File: config.mk
export PLATFORM = asap7
export DESIGN_NAME = hd44780_msg_sequencer
export DESIGN_NICKNAME = d
export VERILOG_FILES = /design/src/rtl/hd44780_msg_sequencer.sv
export SDC_FILE = /design/constraint.sdc
export NUM_CORES = 1
export LEC_CHECK = 0
export CAP_MARGIN = 20
export CORE_MARGIN = 1.5
export CORE_UTILIZATION = 68
export CORNER = TC
export DETAILED_ROUTE_END_ITERATION = 16
export DONT_BUFFER_PORTS = 1
export PLACE_DENSITY = 0.91
export SYNTH_ARGS = -nofsm -noshare
export SYNTH_HDL_FRONTEND = slang
export SYNTH_SLANG_ARGS = --single-unit
File: constraint.sdc
# times in ps, capacitances in fF
create_clock -name CLK_I -period 470 [get_ports CLK_I]
set_input_delay 47 -clock CLK_I [delete_from_list [all_inputs] [get_ports CLK_I]]
set_output_delay 47 -clock CLK_I [all_outputs]
set_load 1 [all_outputs]
File: src/rtl/hd44780_msg_sequencer.sv
// Button-driven sequencer that walks a table of controller start addresses,
// strobing the HD44780 controller once per message and supervising its busy/error handshake.
module hd44780_msg_sequencer #(
    parameter int ADDR_BITS     = 8,
    parameter int NUM_MSGS      = 4,
    parameter int IDX_BITS      = 2,
    parameter int DEBOUNCE_BITS = 16,
    parameter int TIMEOUT_BITS  = 24,
    parameter int HEART_BITS    = 23,
    parameter bit AUTO_RUN      = 1'b0,
    parameter bit WRAP          = 1'b1
) (
    input  logic                          CLK_I,
    input  logic                          RST_I,
    input  logic                          i_button,
    input  logic [NUM_MSGS*ADDR_BITS-1:0] i_start_addrs,
    input  logic                          i_cont_busy,
    input  logic                          i_cont_error,
    output logic                          o_cont_stb,
    output logic [ADDR_BITS-1:0]          o_start_addr,
    output logic [IDX_BITS-1:0]           o_msg_index,
    output logic                          o_done,
    output logic                          o_fault,
    output logic                          o_logan_strobe,
    output logic [3:0]                    o_led
);

    typedef enum logic [2:0] {
        S_IDLE, S_STROBE, S_ARM, S_WAIT, S_NEXT, S_DONE, S_FAULT
    } state_t;

    localparam logic [IDX_BITS-1:0]      LAST_IDX = IDX_BITS'(NUM_MSGS - 1);
    localparam logic [DEBOUNCE_BITS-1:0] DB_LAST  = '1;
    // Timer counts the current cycle too, so firing one short of all-ones
    // makes the timeout land exactly 2^TIMEOUT_BITS-1 cycles after entry.
    localparam logic [TIMEOUT_BITS-1:0]  TMO_LAST = TIMEOUT_BITS'((1 << TIMEOUT_BITS) - 2);

    logic                     r_sync1, r_sync2;
    logic [DEBOUNCE_BITS-1:0] r_db_cnt;
    logic                     r_db, r_db_q;
    logic                     w_press;

    state_t                   r_state, w_state_nxt;
    logic [IDX_BITS-1:0]      r_idx, w_idx_nxt;
    logic [ADDR_BITS-1:0]     r_start_addr;
    logic [TIMEOUT_BITS-1:0]  r_tmo_cnt;
    logic                     w_tmo;
    logic                     w_enter_strobe, w_enter_wait, w_timing;
    logic                     r_logan;
    logic [HEART_BITS-1:0]    r_heart;
    logic [ADDR_BITS-1:0]     w_slot [2**IDX_BITS];

    always_ff @(posedge CLK_I or negedge RST_I) begin
        if (!RST_I) begin
            r_sync1 <= 1'b0;
            r_sync2 <= 1'b0;
        end else begin
            r_sync1 <= i_button;
            r_sync2 <= r_sync1;
        end
    end

    // Only an unbroken run of disagreeing samples flips the level; any agreeing sample restarts it.
    always_ff @(posedge CLK_I or negedge RST_I) begin
        if (!RST_I) begin
            r_db_cnt <= '0;
            r_db     <= 1'b0;
            r_db_q   <= 1'b0;
        end else begin
            r_db_q <= r_db;
            if (r_sync2 == r_db) begin
                r_db_cnt <= '0;
            end else if (r_db_cnt == DB_LAST) begin
                r_db_cnt <= '0;
                r_db     <= r_sync2;
            end else begin
                r_db_cnt <= r_db_cnt + 1'b1;
            end
        end
    end

    assign w_press = r_db & ~r_db_q;

    // Slots beyond NUM_MSGS read as zero; the index never reaches them.
    for (genvar g = 0; g < 2**IDX_BITS; g++) begin : g_slot
        if (g < NUM_MSGS) begin : g_used
            assign w_slot[g] = i_start_addrs[g*ADDR_BITS +: ADDR_BITS];
        end else begin : g_unused
            assign w_slot[g] = '0;
        end
    end

    assign w_tmo = (r_tmo_cnt == TMO_LAST);

    always_comb begin
        w_state_nxt = r_state;
        w_idx_nxt   = r_idx;
        case (r_state)
            S_IDLE:   if (w_press) w_state_nxt = S_STROBE;
            S_STROBE: w_state_nxt = S_ARM;
            S_ARM: begin
                if (i_cont_busy)  w_state_nxt = S_WAIT;
                else if (w_tmo)   w_state_nxt = S_FAULT;
            end
            S_WAIT: begin
                if (!i_cont_busy) w_state_nxt = i_cont_error ? S_FAULT : S_NEXT;
                else if (w_tmo)   w_state_nxt = S_FAULT;
            end
            S_NEXT: begin
                if (r_idx == LAST_IDX) begin
                    if (WRAP) begin
                        w_idx_nxt   = '0;
                        w_state_nxt = S_IDLE;
                    end else begin
                        w_state_nxt = S_DONE;
                    end
                end else begin
                    w_idx_nxt   = r_idx + 1'b1;
                    w_state_nxt = AUTO_RUN ? S_STROBE : S_IDLE;
                end
            end
            S_DONE:   w_state_nxt = S_DONE;
            S_FAULT:  w_state_nxt = S_FAULT;
            default:  w_state_nxt = S_IDLE;
        endcase
    end

    assign w_enter_strobe = (w_state_nxt == S_STROBE) && (r_state != S_STROBE);
    assign w_enter_wait   = (w_state_nxt == S_WAIT)   && (r_state != S_WAIT);
    assign w_timing       = (r_state == S_STROBE) || (r_state == S_ARM) || (r_state == S_WAIT);

    always_ff @(posedge CLK_I or negedge RST_I) begin
        if (!RST_I) begin
            r_state      <= S_IDLE;
            r_idx        <= '0;
            r_start_addr <= '0;
            r_logan      <= 1'b0;
        end else begin
            r_state <= w_state_nxt;
            r_idx   <= w_idx_nxt;
            // Address follows the index the strobe will use, including the auto-run increment.
            if (w_enter_strobe)
                r_start_addr <= w_slot[w_idx_nxt];
            if (r_state == S_IDLE && w_press)
                r_logan <= 1'b1;
        end
    end

    always_ff @(posedge CLK_I or negedge RST_I) begin
        if (!RST_I)
            r_tmo_cnt <= '0;
        else if (w_enter_strobe || w_enter_wait)
            r_tmo_cnt <= '0;
        else if (w_timing)
            r_tmo_cnt <= r_tmo_cnt + 1'b1;
    end

    always_ff @(posedge CLK_I or negedge RST_I) begin
        if (!RST_I) r_heart <= '0;
        else        r_heart <= r_heart + 1'b1;
    end

    assign o_cont_stb     = (r_state == S_STROBE);
    assign o_start_addr   = r_start_addr;
    assign o_msg_index    = r_idx;
    assign o_done         = (r_state == S_DONE);
    assign o_fault        = (r_state == S_FAULT);
    assign o_logan_strobe = r_logan;
    assign o_led[0]       = ~(w_timing || (r_state == S_NEXT));
    assign o_led[1]       = ~o_done;
    assign o_led[2]       = ~o_fault;
    assign o_led[3]       = ~r_heart[HEART_BITS-1];

endmodule

# Word level (Yosys, flattened, before mapping)
# Cells that the tools add are included.
# classes
n_addsub	4
shifts	0
order_cmp	1
multipliers	0
n_bitwise	8
n_reduce_logical	10
mux	15
n_div	0
n_eq_ne	14
# ops
op	n
$mux W24	2
$mux W16	2
$add A24 B1 Y24 const B	1
$eq A24 B24 Y1 const B	1
$add A23 B1 Y23 const B	1
$pmux W3 S6	1
$add A16 B1 Y16 const B	1
$bmux W8 S2	1
$eq A16 B16 Y1 const B	1
$mux W8	2
$mux W3	4
$eq A3 B2 Y1 const B	3
$eq A3 B3 Y1 const B	3
$eq A3 B1 Y1 const B	2
$mux W2	3
$not A1 Y1	6
$logic_or A1 B1 Y1	4
$ge A3 B3 Y1 const B	1
$logic_and A1 B1 Y1	3
$logic_not A3 Y1	1
$ne A3 B1 Y1 const B	1
$ne A3 B2 Y1 const B	1
$not A2 Y3	1
$add A2 B1 Y2 const B	1
5 further kinds	5
# totals
romBits	0
regBits	81
output_inout_bits	18
ram_bits	0
n_memories	0
latch_bits	0

# Logic depth before layout (Yosys ltp)
# logic_depth
depth_word	8
depth_mapped	8

# Least setup slack after synthesis
# OpenSTA, ideal clock, no wires.
# synth_timing
kind	flip-flop to flip-flop
startpoint	register r_heart[0]
endpoint	register r_heart[19]
stages_incl_launch_ff	7
period_less_slack_ps	340.5
arrival_time_ps	321.6
path_slack_ps	129.5
path_cell_list	DFFASRHQNx1 OR5x1 OR4x1 OR4x1 BUFx3 OR4x1 XOR2x2
# synth_between
elab_chain_len	1
# synth_rtl
item	line	source
from (decl)	50	logic [HEART_BITS-1:0] r_heart;
from (signal assigned)	160	else r_heart <= r_heart + 1'b1;
$add A23 B1 Y23	160	
# No other way between the ends.
# A chain may end at the register's enable or synchronous reset.

# Worst setup path after layout
# layout_timing
startpoint	register r_heart[0]
endpoint	register r_heart[22]
# The elaborated chain is that of the path after synthesis.

==> run_results.csv <==
group,metric,value,unit
status,status,"complete, no violations",
route,vias,4225,
synthesis,synth_area,63.3,um^2
sta,grt_setup_unrepaired,"no",
cts,clk_latency,66,ps
cts,cts_tree,"built",
route,wirelength,1080,um
sta,worst_slew_pin_slew,159,ps
pwr,leakagePower,0.0494,uW
die,start_util,69.7,%
global_routing,grt_pass1_wl,1790,um
critical_path,crit_path_start,"r_heart[0]",
pwr,power.sequential.fraction,52.2,%
global_routing,grt_util_m2,17.8,%
die,io_pins,55,
die,core-area,90.8,um^2
critical_path,cp_max_fo,7,
cts,cts.clk_slew.worst_paths,39,ps
critical_path,worstPathRequired,518,ps
global_routing,use_m4,3.96,%
sta,hold_violations,0,
sta,final.setup.tns,0,ps
route,dr_wl_m4,141,um
cts,clk_path_buf_depth,2,
sta,slew_viol_final,0,
critical_path,endpoint_kind,"flip-flop",
global_routing,grt_usage,8.24,%
final_layout,syn2layout_area_growth,9.53,%
route,wire_per_inst,1.87,um
global_routing,grt_pass1_vias,3859,
route,first_pass_iters,4,
final_layout,fin_cells,576,
hold_path,min_from,"i_start_addrs[19]",
sta,fin_crit,358,ps
cts,ctsRootBufferMaster,"BUFx2",
pwr,combPwrFrac,6.5,%
global_routing,grtUsagem3,16.3,%
route,detail_route.vias_per_cell,7.34,
synthesis,synth_seq_cells,81,
route,wl_m2,358,um
pwr,intPower,156,uW
hold_path,hold_class,"in2reg",
pwr,p_clk_share,41.3,%
sta,period_share,76.3,%
route,drt_iter0_markers,152,
cts,cts_setup_buffers,0,
final_layout,final_nets,540,
die,placementRows,35,
cts,cts.sinks,81,
synthesis,synth_area_leaders,"DFFASRHQNx1, AND3x1, XOR2x2, OR4x1, OR3x1",
route,drc,0,
critical_path,critical_path_class,"reg2reg",
route,ant_nets,0,
die,die-area,160,um^2
critical_path,worst-endpoint-arrival,407,ps
sta,skew,6.88,ps
global_routing,grt-ovfl-total,0,
pwr,power.switching,76.6,uW
placement,place_congestion,0.552,
synthesis,seq_area_frac_synth,48.5,%
sta,setup_viol,0,
synthesis,syn_inst,422,
pwr,p_per_area,3350,nW/um^2
die,die_x,12.6,um
synthesis,avgSynthCellArea,0.150,um^2
placement,io_buffer_count,0,
synthesis,synthDistinctLibCells,26,
final_layout,n_antenna_cell,0,
route,dr_wl_m3,538,um
synthesis,async_flop_share,100,%
sta,fmax,2.79,GHz
cts,cts-buffers-inserted,9,
cts,htreeDepth,3,
critical_path,rr_startpoint,"r_heart[0]",
synthesis,synth-main-ff-cell,"DFFASRHQNx1",
synthesis,yosys.area.top_type,"DFFASRHQNx1",
global_routing,grt.busiest_layer,"M2",
die,die_h,12.6,um
sta,slew_headroom,50.4,%
job,drv_cap,0,
pwr,netSwitchingFraction,32.9,%
synthesis,synth_commonest_cells,"DFFASRHQNx1, AND3x1, INVx1, OR3x1, OR4x1",
pwr,power,233,uW
critical_path,start_kind,"flip-flop",
final_layout,drive_gt1_share,22.9,%
synthesis,yosys_warnings,1,
pwr,ir_drop,1.73,mV
synthesis,synth_top_area_share,48.5,%
synthesis,yosysMostFrequentCell,"DFFASRHQNx1",
global_routing,grt_max_degree,82,
placement,place.detailed.hpwl,809,um
placement,dp.cells,554,
==> worst max-delay path, cell delays in order, from the launching register on <==
cell and delay [ps]:
DFFASRHQNx1 82, OR5x1 64, OR4x1 53, OR4x1 63
OR4x1 46, XOR2x2 35
==> per-layer routing <==
metal / vias to the layer above / share of wire (%)
M1: 1553 / -
M2: 2333 / 33
M3: 302 / 50
M4: 37 / 13
M5: 0 / 3.6
M6: 0 / 0
M7: - / 0
==> stage by stage <==
stage          worst slack [ps]  util (%)  instance area (um^2)  hold WS (ps)
6_report                    112      76.4                  69.4          6.21
5_1_grt                     105      76.4                  69.4         0.766
4_1_cts                     113      76.2                  69.2          4.41
3_5_place_dp                119      74.4                  67.5          28.0
3_3_place_gp                123      74.4                  67.5          28.2
2_1_floorplan               130         -                  66.8          25.8
==> kinds of logic (layout without fill, tap and decap cells) <==
family	count (synthesis)	in the layout	synth area share [%]
XOR/XNOR	27	27	6.84
flip-flops	81	81	48.5
AND/OR/NAND/NOR	192	192	28.3
other	1	81	0.0691
buffers and inverters	52	56	4.49
AO/OA/AOI/OAI	69	69	11.8
==> final cells by class <==
| cell class | count | area [um^2] |
|---|---|---|
| well taps | 70 | 2.04 |
| tie cells | 81 | 3.54 |
| inverters | 33 | 1.44 |
| clock buffers | 11 | 0.904 |
| flip-flops and latches | 81 | 30.7 |
| fillers | 431 | 21.5 |
| repair buffers | 9 | 0.773 |
| multi-input cells | 288 | 29.7 |
| clock inverters | 3 | 0.219 |
==> repair_timing <==
action | 4_1_cts | 5_1_grt
setup endpoints to repair | 0 | 0
hold buffers | 6 | 2
hold endpoints to repair | 83 | 3
==> final timing paths <==
| kind | to | depth (start not counted) | slack (ps) |
|---|---|---|---|
| setup reg to reg | r_heart[22] | 5 | 112 |
| setup / recovery | r_heart[22] | 5 | 112 |
| max in group asynchronous | r_tmo_cnt[22] | 3 | 405 |
| hold reg to reg | r_sync2 | 1 | 46 |
| hold / removal | o_start_addr[3] | 2 | 6 |
| min in group asynchronous | r_heart[9] | 3 | 12 |
==> flip-flops by register name, indices dropped and copies added (netlist names) <==
signal / flops
r_sync1: 1
r_sync2: 1
r_db_cnt: 16
r_db_q: 1
o_logan_strobe: 1
r_heart: 23
o_msg_index: 2
r_state: 3
r_tmo_cnt: 24
o_start_addr: 8
r_db: 1
==> power by group through the flow <==
stage	sequential (uW)	clock, uW	combinational [uW]
6_report	121	96.0	15.1
5_1_grt	121	103	16.3
4_1_cts	121	96.1	14.6
3_5_place_dp	126	0	9.71
3_3_place_gp	126	0	9.62
2_1_floorplan	126	0	9.55
==> cell usage in the layout, fill, tap and decap left out <==
master,netlist,routed
AOI21x1,3,3
NOR2x1,15,15
XOR2x2,19,19
OR4x1,28,28
BUFx3,1,1
AND2x2,14,14
OR2x2,18,18
NOR3x1,4,4
XNOR2x2,8,8
OA21x2,20,20
NAND2x1,27,27
BUFx2,18,17
AND3x1,39,39
OR5x1,7,7
INVx1,33,33
OAI22x1,1,1
INVx3,0,3
OA211x2,14,14
AND5x1,3,3
TIEHIx1,1,81
AOI211x1,3,3
DFFASRHQNx1,81,81
NAND3x1,1,1
OAI21x1,11,11
AND4x1,5,5
BUFx8,0,2
AO21x1,17,17
OR3x1,31,31
Note: power is estimated with default switching activity, not from simulation.
